File: src/rtl/alu_arbiter_if.sv
// alu_arbiter_if: requester, response and shared-ALU signal bundle for alu_arbiter
interface alu_arbiter_if #(parameter int inst_SIZE = 16);
  logic req0_valid, req1_valid, req0_ready, req1_ready;
  logic [2:0] req0_ctrl, req1_ctrl;
  logic [inst_SIZE-1:0] req0_a, req0_b, req1_a, req1_b;
  logic rsp0_valid, rsp1_valid, rsp0_ready, rsp1_ready;
  logic [inst_SIZE-1:0] rsp0_data, rsp1_data;
  logic rsp0_zero, rsp1_zero, rsp0_err, rsp1_err;
  logic [2:0] alu_ctrl;
  logic [inst_SIZE-1:0] alu_in0, alu_in1, alu_out;
  logic alu_zero, busy;
  modport slave (
    input req0_valid, req1_valid, req0_ctrl, req1_ctrl, req0_a, req0_b, req1_a, req1_b,
    input rsp0_ready, rsp1_ready, alu_out, alu_zero,
    output req0_ready, req1_ready, rsp0_valid, rsp1_valid, rsp0_data, rsp1_data,
    output rsp0_zero, rsp1_zero, rsp0_err, rsp1_err, alu_ctrl, alu_in0, alu_in1, busy
  );
  modport master (
    output req0_valid, req1_valid, req0_ctrl, req1_ctrl, req0_a, req0_b, req1_a, req1_b,
    output rsp0_ready, rsp1_ready, alu_out, alu_zero,
    input req0_ready, req1_ready, rsp0_valid, rsp1_valid, rsp0_data, rsp1_data,
    input rsp0_zero, rsp1_zero, rsp0_err, rsp1_err, alu_ctrl, alu_in0, alu_in1, busy
  );
endinterface

File: src/rtl/alu_arbiter.sv
// alu_arbiter: round-robin sharing of one ALU between two requesters, one op in flight
module alu_arbiter #(parameter int inst_SIZE = 16) (
  input logic clk,
  input logic rst_n,
  alu_arbiter_if.slave bus
);
  typedef enum logic [1:0] {IDLE, EXEC, RESP} state_t;
  state_t state_q, state_d;
  logic prio_q, prio_d, owner_q, owner_d, ill_q, ill_d, zero_q, zero_d, err_q, err_d;
  logic [2:0] ctrl_q, ctrl_d;
  logic [inst_SIZE-1:0] a_q, a_d, b_q, b_d, data_q, data_d;
  logic grant0, grant1, take, exec, rsp_hs, alu_en;
  always_comb begin
    grant0 = state_q == IDLE && bus.req0_valid && (!bus.req1_valid || !prio_q);
    grant1 = state_q == IDLE && bus.req1_valid && (!bus.req0_valid || prio_q);
    take = grant0 || grant1;
    exec = state_q == EXEC;
    rsp_hs = state_q == RESP && (owner_q ? bus.rsp1_ready : bus.rsp0_ready);
    alu_en = exec && !ill_q;
    state_d = take ? EXEC : exec ? RESP : rsp_hs ? IDLE : state_q;
    prio_d = rsp_hs ? !owner_q : prio_q;
    owner_d = take ? grant1 : owner_q;
    ctrl_d = take ? (grant1 ? bus.req1_ctrl : bus.req0_ctrl) : ctrl_q;
    a_d = take ? (grant1 ? bus.req1_a : bus.req0_a) : a_q;
    b_d = take ? (grant1 ? bus.req1_b : bus.req0_b) : b_q;
    ill_d = take ? ((grant1 ? bus.req1_ctrl : bus.req0_ctrl) >= 3'd5) : ill_q;
    data_d = exec ? (ill_q ? '0 : bus.alu_out) : data_q;
    zero_d = exec ? (!ill_q && bus.alu_zero) : zero_q;
    err_d = exec ? ill_q : err_q;
  end
  always_ff @(posedge clk or negedge rst_n) begin
    if (!rst_n) begin
      state_q <= IDLE;
      prio_q <= 1'b0;
      owner_q <= 1'b0;
      ill_q <= 1'b0;
      zero_q <= 1'b0;
      err_q <= 1'b0;
      ctrl_q <= '0;
      a_q <= '0;
      b_q <= '0;
      data_q <= '0;
    end else begin
      state_q <= state_d;
      prio_q <= prio_d;
      owner_q <= owner_d;
      ill_q <= ill_d;
      zero_q <= zero_d;
      err_q <= err_d;
      ctrl_q <= ctrl_d;
      a_q <= a_d;
      b_q <= b_d;
      data_q <= data_d;
    end
  end
  assign bus.req0_ready = grant0;
  assign bus.req1_ready = grant1;
  assign bus.rsp0_valid = state_q == RESP && !owner_q;
  assign bus.rsp1_valid = state_q == RESP && owner_q;
  assign bus.rsp0_data = bus.rsp0_valid ? data_q : '0;
  assign bus.rsp1_data = bus.rsp1_valid ? data_q : '0;
  assign bus.rsp0_zero = bus.rsp0_valid && zero_q;
  assign bus.rsp1_zero = bus.rsp1_valid && zero_q;
  assign bus.rsp0_err = bus.rsp0_valid && err_q;
  assign bus.rsp1_err = bus.rsp1_valid && err_q;
  assign bus.alu_ctrl = alu_en ? ctrl_q : 3'b000;
  assign bus.alu_in0 = alu_en ? a_q : '0;
  assign bus.alu_in1 = alu_en ? b_q : '0;
  assign bus.busy = state_q != IDLE;
endmodule

File: src/flat_wrapper.sv
// flat-port wrapper written by rule: the top's interface ports become plain ports
module alu_arbiter_flat 
#(parameter int inst_SIZE = 16)
  (clk, rst_n, bus_req0_valid, bus_req1_valid, bus_req0_ctrl, bus_req1_ctrl, bus_req0_a, bus_req0_b, bus_req1_a, bus_req1_b, bus_rsp0_ready, bus_rsp1_ready, bus_alu_out, bus_alu_zero, bus_req0_ready, bus_req1_ready, bus_rsp0_valid, bus_rsp1_valid, bus_rsp0_data, bus_rsp1_data, bus_rsp0_zero, bus_rsp1_zero, bus_rsp0_err, bus_rsp1_err, bus_alu_ctrl, bus_alu_in0, bus_alu_in1, bus_busy);
  alu_arbiter_if #(.inst_SIZE(inst_SIZE)) bus_i ();
  input logic clk;
  input logic rst_n;
  input wire logic [$bits(bus_i.req0_valid)-1:0] bus_req0_valid;
  input wire logic [$bits(bus_i.req1_valid)-1:0] bus_req1_valid;
  input wire logic [$bits(bus_i.req0_ctrl)-1:0] bus_req0_ctrl;
  input wire logic [$bits(bus_i.req1_ctrl)-1:0] bus_req1_ctrl;
  input wire logic [$bits(bus_i.req0_a)-1:0] bus_req0_a;
  input wire logic [$bits(bus_i.req0_b)-1:0] bus_req0_b;
  input wire logic [$bits(bus_i.req1_a)-1:0] bus_req1_a;
  input wire logic [$bits(bus_i.req1_b)-1:0] bus_req1_b;
  input wire logic [$bits(bus_i.rsp0_ready)-1:0] bus_rsp0_ready;
  input wire logic [$bits(bus_i.rsp1_ready)-1:0] bus_rsp1_ready;
  input wire logic [$bits(bus_i.alu_out)-1:0] bus_alu_out;
  input wire logic [$bits(bus_i.alu_zero)-1:0] bus_alu_zero;
  output wire logic [$bits(bus_i.req0_ready)-1:0] bus_req0_ready;
  output wire logic [$bits(bus_i.req1_ready)-1:0] bus_req1_ready;
  output wire logic [$bits(bus_i.rsp0_valid)-1:0] bus_rsp0_valid;
  output wire logic [$bits(bus_i.rsp1_valid)-1:0] bus_rsp1_valid;
  output wire logic [$bits(bus_i.rsp0_data)-1:0] bus_rsp0_data;
  output wire logic [$bits(bus_i.rsp1_data)-1:0] bus_rsp1_data;
  output wire logic [$bits(bus_i.rsp0_zero)-1:0] bus_rsp0_zero;
  output wire logic [$bits(bus_i.rsp1_zero)-1:0] bus_rsp1_zero;
  output wire logic [$bits(bus_i.rsp0_err)-1:0] bus_rsp0_err;
  output wire logic [$bits(bus_i.rsp1_err)-1:0] bus_rsp1_err;
  output wire logic [$bits(bus_i.alu_ctrl)-1:0] bus_alu_ctrl;
  output wire logic [$bits(bus_i.alu_in0)-1:0] bus_alu_in0;
  output wire logic [$bits(bus_i.alu_in1)-1:0] bus_alu_in1;
  output wire logic [$bits(bus_i.busy)-1:0] bus_busy;
  assign bus_i.req0_valid = bus_req0_valid;
  assign bus_i.req1_valid = bus_req1_valid;
  assign bus_i.req0_ctrl = bus_req0_ctrl;
  assign bus_i.req1_ctrl = bus_req1_ctrl;
  assign bus_i.req0_a = bus_req0_a;
  assign bus_i.req0_b = bus_req0_b;
  assign bus_i.req1_a = bus_req1_a;
  assign bus_i.req1_b = bus_req1_b;
  assign bus_i.rsp0_ready = bus_rsp0_ready;
  assign bus_i.rsp1_ready = bus_rsp1_ready;
  assign bus_i.alu_out = bus_alu_out;
  assign bus_i.alu_zero = bus_alu_zero;
  assign bus_req0_ready = bus_i.req0_ready;
  assign bus_req1_ready = bus_i.req1_ready;
  assign bus_rsp0_valid = bus_i.rsp0_valid;
  assign bus_rsp1_valid = bus_i.rsp1_valid;
  assign bus_rsp0_data = bus_i.rsp0_data;
  assign bus_rsp1_data = bus_i.rsp1_data;
  assign bus_rsp0_zero = bus_i.rsp0_zero;
  assign bus_rsp1_zero = bus_i.rsp1_zero;
  assign bus_rsp0_err = bus_i.rsp0_err;
  assign bus_rsp1_err = bus_i.rsp1_err;
  assign bus_alu_ctrl = bus_i.alu_ctrl;
  assign bus_alu_in0 = bus_i.alu_in0;
  assign bus_alu_in1 = bus_i.alu_in1;
  assign bus_busy = bus_i.busy;
  alu_arbiter #(.inst_SIZE(inst_SIZE)) u_core (.clk(clk), .rst_n(rst_n), .bus(bus_i));
endmodule
File: config.mk
export PLATFORM = asap7
export DESIGN_NAME = alu_arbiter_flat
export DESIGN_NICKNAME = d
export VERILOG_FILES = /design/src/rtl/alu_arbiter_if.sv /design/src/rtl/alu_arbiter.sv /design/src/flat_wrapper.sv
export SDC_FILE = /design/constraint.sdc
export NUM_CORES = 1
export LEC_CHECK = 0
export ABC_CLOCK_PERIOD_IN_PS = 320
export BUFFER_PORTS_ARGS = -buffer_cell BUFx2_ASAP7_75t_R
export CAP_MARGIN = 20
export CORE_MARGIN = 1
export CORE_UTILIZATION = 40
export CORNER = BC
export CTS_CLUSTER_SIZE = 24
export DETAILED_ROUTE_END_ITERATION = 8
export PLACE_DENSITY = 0.67
export SLEW_MARGIN = 20
export SYNTH_ARGS = -nofsm -noshare
export SYNTH_HDL_FRONTEND = slang
export SYNTH_SLANG_ARGS = --single-unit
File: constraint.sdc
# times in ps, capacitances in fF
create_clock -name clk -period 320 [get_ports clk]
set_clock_uncertainty 10 [all_clocks]
set_input_delay 64 -clock clk [delete_from_list [all_inputs] [get_ports clk]]
set_output_delay 64 -clock clk [all_outputs]
set_load 10 [all_outputs]
==> results of run 1 <==
[power by group]
group | internal (uW) | total (uW) | switching [uW] | leakage (uW)
clock | 164 | 259 | 94.4 | 0.00175
sequential | 479 | 606 | 127 | 0.00674
combinational | 421 | 1040 | 616 | 0.0283
[registers in the layout (all words and copies together), names as in the netlist, 2 cells and up]
signal and flops:
u_core.a_q 16, u_core.b_q 16, u_core.state_q 2, u_core.data_q 16, u_core.ctrl_q 3
[critical path, cell delays in order (launching register included)]
cell         delay (ps)
DFFASRHQNx1          53
INVx1                19
AND2x2               23
NAND2x2               9
BUFx3                34
NOR2x1               14
BUFx2                28
[kinds of logic (layout without fill, tap and decap cells)]
kind of cell | Yosys count | in the layout
simple gates | 200 | 200
compound gates | 68 | 68
flops | 58 | 58
buf+inv | 51 | 217
other cells | 1 | 58
[cell usage after synthesis]
master       instances
NAND2x2              1
DFFASRHQNx1         58
BUFx6f               5
AO21x1              22
OA31x2              32
OA211x2              1
AND2x2              51
TIEHIx1              1
BUFx3                3
OR3x1                1
AND2x4               1
AOI22x1              1
AOI21x1              2
NAND2x1              6
NOR2x1              85
BUFx4f               1
AND4x1               3
OAI21x1              4
INVx1               24
BUFx2               16
OA21x2               6
BUFx12f              1
NAND3x1              1
OR2x2               33
INVx2                1
AND3x1              18
[area by class of cell]
type                            count  share of cell area
Inverter                           25              0.0155
Sequential cell                    58               0.308
Timing Repair Buffer              177               0.182
Multi-Input combinational cell    268               0.395
Tap cell                           84              0.0343
Clock buffer                       15              0.0292
Tie cell                           58              0.0355
[worst paths after layout]
path	endpoint	slack (ps)	depth (start not counted)
max in group asynchronous	u_core.a_q[14]$_DFFE_PN0P_	211	1
min	u_core.prio_q$_DFFE_PN0P_	25	2
min reg2reg	u_core.ctrl_q[2]$_DFFE_PN0P_	31	1
min in group asynchronous	u_core.data_q[12]$_DFFE_PN0P_	38	1
max	bus_alu_in1[5]	12	6
max reg2reg	u_core.a_q[11]$_DFFE_PN0P_	91	5
[timing repair]
item / 4_1_cts / 5_1_grt
resized for setup: 0 / 1
hold buffers: 0 / 0
endpoints found under the setup margin: 0 / 10
[through the flow]
step	worst slack [ps]	std cells
2_1_floorplan	61.4	435
3_3_place_gp	62.9	670
3_5_place_dp	60.2	670
4_1_cts	8.68	685
5_1_grt	1.13	685
6_report	12.4	685
[metal layers]
metal / GRT usage / wire [um] / up-vias / part of all wire
M7: 0 / 0 / - / 0
M6: 0 / 0 / 2 / 0
M5: 0.0471 / 112 / 4 / 0.089
M4: 0.0370 / 128 / 111 / 0.10
M3: 0.161 / 565 / 267 / 0.45
M2: 0.175 / 455 / 2167 / 0.36
M1: - / - / 1592 / -
==> impl_metrics.json, run 1 <==
{
  "outcome": "completed",
  "die_area_um2": 185,
  "p_per_area_nw_per_um2": 26600,
  "start_util": 0.411,
  "clock_latency_ps": 45,
  "dpl.hpwl_um": 972,
  "clock-sinks": 58,
  "core_um2": 131,
  "fin_util": 0.545,
  "worst-setup-path-type": "flip-flop to output pin",
  "antenna_cells": 0,
  "synth_seq_area_share": 0.408,
  "cts_tree": "built",
  "yosys_warnings": 1,
  "postRouteWirelength_mm": 1.26,
  "crit_fanout": 22,
  "mostFrequentLayoutCell": "BUFx2",
  "worstPathRequired_ps": 246,
  "vias_per_cell": 6.05,
  "worst_pin_slew_ps": 210,
  "clkTransAtPathRegs_ps": 14,
  "die_h_um": 13.6,
  "numCtsBuffers": 9,
  "synth_comb_area_leader": "simple AND/OR/NAND/NOR gates",
  "multi_input_area_um2": 28.2,
  "rsz0062_at_grt": "no",
  "finalPower_uw": 1900,
  "drc": 0,
  "hold_viol": 0,
  "synth.top_cell.area_share": 0.408,
  "cap_violations": 0,
  "setup_violations": 0,
  "fill_cells": 728,
  "areaGrowthSynthToFinish_pct": 32.5,
  "drt_iter0_markers": 88,
  "grt_max_degree": 59,
  "slew_viol_final": 0,
  "holdWs_ps": 24.9,
  "synth-simple-area-share": 0.329,
  "min_from": "bus_rsp0_ready",
  "ctsHtreeMaxLevel": 3,
  "cts_setup_buffers": 0,
  "synth-compound-area-share": 0.195,
  "vias": 4143,
  "synth.cell_area_um2": 53.9,
  "leakagePower_uw": 0.0368,
  "synthAdderAreaFrac": 0,
  "seq_area_um2": 22.0,
  "placed_area_um2": 69.3,
  "drt-pass1-iter-count": 3,
  "grt-ovfl-total": 0,
  "drive_above_1_share": 0.531,
  "post-route-period-util": 0.961,
  "power.ir.vdd_worst_v": 0.00746,
  "nets": 690,
  "ant_nets": 0,
  "syn_area_per_cell_um2": 0.143,
  "rows": 42,
  "groute.usage.overall": 0.0848,
  "grt_pass1_wl_mm": 1.98,
  "synthXorXnorAreaFrac": 0,
  "crit_start": "u_core.state_q[0]$_DFFE_PN0P_",
  "ys_top_cells_by_area": "DFFASRHQNx1, NOR2x1, OA31x2, AND2x2, OR2x2",
  "yosys.cell_types.count": 26,
  "critPathArrivalTime_ps": 234,
  "max_freq_ghz": 3.25,
  "reg2reg_from": "u_core.state_q[1]$_DFFE_PN0P_",
  "ys_seq_elements": 58,
  "drt-wirelength-per-cell_um": 1.84,
  "cts_root_buffer": "BUFx4",
  "endpoint_kind": "output pin",
  "clk_path_buf_depth": 2,
  "period_needed_ps": 308,
  "relSlewSlack": 0.342,
  "fp.dieW_um": 13.6,
  "syn_inst": 378,
  "port_buffers": 168,
  "fin_area_um2": 71.4,
  "grt_pass1_vias": 4233,
  "ios": 169,
  "start_kind": "flip-flop",
  "synth_area_leader_cell": "DFFASRHQNx1",
  "routabilityCongestion": 0.557,
  "layout_common_cells": "BUFx2, NOR2x1, DFFASRHQNx1, TIEHIx1, AND2x2",
  "min_path_type": "primary input to flip-flop",
  "fin_setup_tns_ps": 0
}
(Power assumes the default switching activity.)
==> run 2, diff against run 1 <==
--- a/config.mk
+++ b/config.mk
@@ -9,4 +9,5 @@
 export BUFFER_PORTS_ARGS = -buffer_cell BUFx2_ASAP7_75t_R
 export CAP_MARGIN = 20
+export CORE_ASPECT_RATIO = 1.2
 export CORE_MARGIN = 1
 export CORE_UTILIZATION = 40
--- a/constraint.sdc
+++ b/constraint.sdc
@@ -4,3 +4,3 @@
 set_input_delay 64 -clock clk [delete_from_list [all_inputs] [get_ports clk]]
 set_output_delay 64 -clock clk [all_outputs]
-set_load 10 [all_outputs]
+set_load 1 [all_outputs]
==> run 2 against run 1 <==
  * Via count down 2.5%
  * Largest cell class unchanged
  * Design area is 0.27% higher
  * Critical path depth stayed put
  * Die area about the same
  * Critical endpoint is now bus_alu_in1[6]
  * Flip-flop and latch count did not move
  * Global-route usage fell by 0.11 points
  * Setup slack gained 7.8 ps
  * Clock power is essentially flat
  * Routed wire length decreased by 1.7%
  * Count of clock-buffer cells in the layout fell by 1
  * Worst hold slack worse by 1.2 ps
  * Utilization is 0.25 points higher
==> impl_metrics.json, run 2 (synthesis results as in run 1) <==
{
  "path_cells": "INVx2 > AND2x4 > NAND2x2 > BUFx6f > NOR2x1 > BUFx2",
  "clkTransAtPathRegs_ps": 15,
  "drt_iter0_markers": 42,
  "cts_root_buffer": "BUFx4",
  "power.ir.vdd_worst_v": 0.00758,
  "p_per_area_nw_per_um2": 23300,
  "clock-sinks": 58,
  "critPathArrivalTime_ps": 226,
  "cap_violations": 0,
  "ant_nets": 0,
  "leakagePower_uw": 0.0369,
  "areaGrowthSynthToFinish_pct": 32.9,
  "worst_pin_slew_ps": 200,
  "start_kind": "flip-flop",
  "fp.dieW_um": 12.6,
  "min_path_type": "primary input to flip-flop",
  "setup_violations": 0,
  "cts_tree": "built",
  "drive_above_1_share": 0.532,
  "port_buffers": 168,
  "die_h_um": 14.7,
  "start_util": 0.412,
  "core_um2": 131,
  "vias_per_cell": 5.84,
  "cp_slowest_stage_delay_ps": 54,
  "layout_common_cells": "BUFx2, NOR2x1, DFFASRHQNx1, TIEHIx1, AND2x2",
  "clock_latency_ps": 45,
  "outcome": "completed",
  "period_needed_ps": 300,
  "routed-wl-m4_um": 142,
  "drt-pass1-iter-count": 4,
  "slowest_stage": "DFFASRHQNx1",
  "numCtsBuffers": 9,
  "drc": 0,
  "ctsHtreeMaxLevel": 3,
  "routabilityCongestion": 0.561,
  "rsz0062_at_grt": "no",
  "grt_max_degree": 59,
  "endpoint_kind": "output pin",
  "antenna_cells": 0,
  "worst-setup-path-type": "flip-flop to output pin",
  "groute.usage.overall": 0.0837,
  "grt_pass1_vias": 4099,
  "fill_cells": 737,
  "placed_area_um2": 69.5,
  "topRoutingLayerUsed": "M5",
  "fin_area_um2": 71.6,
  "drt-wirelength-per-cell_um": 1.79,
  "slew_viol_final": 0,
  "wl_m2_um": 464,
  "vias": 4041,
  "worstPathRequired_ps": 246,
  "relSlewSlack": 0.376,
  "m3_length_um": 536,
  "grt-ovfl-total": 0,
  "nets": 688,
  "hold_viol": 0,
  "dpl.hpwl_um": 964,
  "clk_path_buf_depth": 2,
  "post-route-period-util": 0.937,
  "cts_setup_buffers": 0,
  "max_freq_ghz": 3.34,
  "reg_top3": "u_core.a_q x16, u_core.b_q x16, u_core.data_q x16",
  "mostFrequentLayoutCell": "BUFx2",
  "ios": 169,
  "fin_setup_tns_ps": 0,
  "crit_fanout": 36,
  "grt_pass1_wl_mm": 1.99,
  "finalPower_uw": 1670,
  "holdBufCountCts": 0,
  "die_area_um2": 185,
  "postRouteWirelength_mm": 1.24,
  "rows": 46
}
==> run 2: final timing paths <==
kind                                                from                            to  slack, ps  cells past startpoint
max                        u_core.state_q[0]$_DFFE_PN0P_                bus_alu_in1[6]         20                      6
min                                       bus_rsp0_ready     u_core.prio_q$_DFFE_PN0P_         24                      2
max reg2reg                u_core.state_q[1]$_DFFE_PN0P_    u_core.a_q[10]$_DFFE_PN0P_         91                      5
min reg2reg                 u_core.ctrl_q[2]$_DFFE_PN0P_  u_core.ctrl_q[2]$_DFFE_PN0P_         30                      1
max in group asynchronous                          rst_n    u_core.a_q[10]$_DFFE_PN0P_        212                      1
min in group asynchronous                          rst_n     u_core.zero_q$_DFFE_PN0P_         46                      1
==> run 2: what timing repair did <==
item / 4_1_cts / 5_1_grt
setup endpoints to repair: 0 / 33
gates resized for setup: 0 / 3
hold endpoints to repair: 0 / 0
==> run 2: cell type report <==
| cell class | instances | area, um^2 | area share |
|---|---|---|---|
| Tap cell | 92 | 2.68 | 0.0375 |
| Multi-Input combinational cell | 268 | 28.3 | 0.395 |
| Clock buffer | 14 | 1.92 | 0.0269 |
| Tie cell | 58 | 2.54 | 0.0354 |
| Timing Repair Buffer | 175 | 12.9 | 0.180 |
| Inverter | 25 | 1.12 | 0.0157 |
| Sequential cell | 58 | 22.0 | 0.307 |
| Clock inverter | 2 | 0.160 | 0.00224 |
==> run 2: report_power, final <==
part / internal, uW / switching [uW]
Sequential: 479 / 129
Combinational: 416 / 383
Clock: 158 / 102
Total: 1050 / 614
==> run 2: layer usage <==
layer / up-vias / global-route usage
M2: 2136 / 0.172
M5: 0 / 0.0451
M4: 74 / 0.0431
M6: 0 / 0
M1: 1589 / -
M3: 242 / 0.154
M7: - / 0
==> run 2: through the flow <==
| step | worst slack [ps] | cells | hold slack, ps | util |
|---|---|---|---|---|
| 2_1_floorplan | 86.9 | 435 | 28.6 | - |
| 3_3_place_gp | 60.0 | 676 | 29.6 | 0.531 |
| 3_5_place_dp | 55.7 | 676 | 30.1 | 0.531 |
| 4_1_cts | 5.43 | 692 | 22.4 | 0.547 |
| 5_1_grt | 6.42 | 692 | 21.2 | 0.548 |
| 6_report | 20.3 | 692 | 23.7 | 0.548 |
==> run 2: critical path, delay by kind of cell, from the launching register on <==
kind	cells	cell delay (ps)
buffers and inverters	3	58
flip-flops	1	54
AND/OR/NAND/NOR	3	52
==> run 3, diff against run 2 <==
BUFFER_PORTS_ARGS = not set   (was -buffer_cell BUFx2_ASAP7_75t_R)
DONT_BUFFER_PORTS = 1   (was not set)
PLACE_DENSITY = 0.56   (was 0.67)
SLEW_MARGIN = not set   (was 20)
==> run 3 against run 2 <==
  * Fmax grew 0.25%
  * Via count shrank 14%
  * Clock power shrank 12%
  * Non-clock buffer count shrank 164
  * Count of clock-buffer cells in the layout shrank 2
  * Utilization shrank 9.4 points
  * Global-route usage shrank 0.68 points
  * Flip-flop and latch count is the same
  * Critical path depth shrank 1
  * Combinational power shrank 12%
  * Critical endpoint is now bus_alu_in0[11]
==> impl_metrics.json, run 3 (synthesis results as in run 1) <==
{
  "clock-sinks": 58,
  "holdPathStages": 1,
  "grt_max_degree": 59,
  "hold_viol": 0,
  "ios": 169,
  "drt_iter0_markers": 59,
  "place_ws_ps": 70.2,
  "core_um2": 131,
  "drt-wirelength-per-cell_um": 2.20,
  "reg_top3": "u_core.a_q x16, u_core.b_q x16, u_core.data_q x16",
  "critPathArrivalTime_ps": 225,
  "reg2regPathDepth": 5,
  "postRouteWirelength_mm": 1.16,
  "worstPathRequired_ps": 246,
  "routabilityCongestion": 0.550,
  "antenna_cells": 0,
  "drt-pass1-iter-count": 3,
  "start_util": 0.412,
  "groute.usage.overall": 0.0769,
  "reg2reg_from": "u_core.state_q[1]$_DFFE_PN0P_",
  "fin_ws_ps": 21.0,
  "holdBufCountCts": 1,
  "mostFrequentLayoutCell": "NOR2x1",
  "holdWs_ps": 9.92,
  "cts_setup_buffers": 0,
  "power.ir.vdd_worst_v": 0.00680,
  "cap_violations": 0,
  "grt_pass1_wl_mm": 1.80,
  "areaGrowthSynthToFinish_pct": 10.1,
  "ctsHtreeMaxLevel": 3,
  "layout_common_cells": "NOR2x1, DFFASRHQNx1, TIEHIx1, AND2x2, OR2x2",
  "post-route-period-util": 0.934,
  "drc": 0,
  "start_kind": "flip-flop",
  "crit_fanout": 20,
  "ant_nets": 0,
  "numCtsBuffers": 9,
  "crit_start": "u_core.state_q[0]$_DFFE_PN0P_",
  "max_freq_ghz": 3.34,
  "port_buffers": 0,
  "placed_area_um2": 57.5,
  "rsz0062_at_grt": "no",
  "period_needed_ps": 299,
  "fin_util": 0.454,
  "fin_area_um2": 59.4,
  "grt_pass1_vias": 3549,
  "min_path_type": "primary input to flip-flop",
  "fin_setup_tns_ps": 0,
  "cts_tree": "built",
  "leakagePower_uw": 0.0279,
  "fill_cells": 707,
  "dpl.hpwl_um": 892,
  "p_per_area_nw_per_um2": 25900,
  "setup_violations": 0,
  "cts_resized": 0,
  "drive_above_1_share": 0.349,
  "clock_latency_ps": 45,
  "clkTransAtPathRegs_ps": 16,
  "vias": 3484,
  "relSlewSlack": 0.374,
  "slew_viol_final": 0,
  "vias_per_cell": 6.61,
  "worst-setup-path-type": "flip-flop to output pin",
  "grt-ovfl-total": 0,
  "endpoint_kind": "output pin",
  "rows": 46,
  "nets": 524,
  "outcome": "completed",
  "min_from": "bus_rsp0_ready",
  "die_h_um": 14.7,
  "clk_path_buf_depth": 2,
  "fp.dieW_um": 12.6,
  "worst_pin_slew_ps": 200,
  "cts_root_buffer": "BUFx4",
  "die_area_um2": 185
}
run 3: final timing paths:
| kind | end | slack [ps] |
|---|---|---|
| worst max-delay path | bus_alu_in0[11] | 21 |
| worst min-delay path | u_core.prio_q$_DFFE_PN0P_ | 10 |
| worst max register to register | u_core.a_q[15]$_DFFE_PN0P_ | 82 |
| worst min register to register | u_core.ctrl_q[2]$_DFFE_PN0P_ | 33 |
| max in group asynchronous | u_core.a_q[4]$_DFFE_PN0P_ | 213 |
| min in group asynchronous | u_core.data_q[1]$_DFFE_PN0P_ | 43 |
run 3: metal layers:
layer	up-vias	share of wire	wire, um	global-route usage
M1	1260	-	-	-
M2	1864	0.38	436	0.156
M3	269	0.43	493	0.142
M4	91	0.11	123	0.0386
M5	0	0.091	106	0.0440
M6	0	0	0	0
M7	-	0	0	0
run 3: critical path: stages, from the launching register on:
cell         delay, ps
DFFASRHQNx1         52
INVx1               18
AND2x2              38
NAND2x2             14
BUFx3               35
NOR2x1              16
run 3: report_power, final:
part           internal, uW  total, uW  switching, uW
Clock                   128        230            102
Sequential              479        607            129
Combinational           343        701            358
Total                   950       1540            589
run 3: cell type report:
| type | count | area, um^2 | area share |
|---|---|---|---|
| Tap cell | 92 | 2.68 | 0.0452 |
| Clock inverter | 3 | 0.248 | 0.00418 |
| Multi-Input combinational cell | 268 | 28.2 | 0.476 |
| Sequential cell | 58 | 22.0 | 0.370 |
| Inverter | 25 | 1.11 | 0.0187 |
| Tie cell | 58 | 2.54 | 0.0427 |
| Clock buffer | 12 | 1.56 | 0.0263 |
| Timing Repair Buffer | 11 | 1.01 | 0.0169 |
run 3: stage by stage:
step                      power [uW]  cells
after floorplan                 1280    435
after global placement          1310    511
after detailed placement        1310    511
after CTS                       1550    527
after global routing            1600    527
final                           1540    527
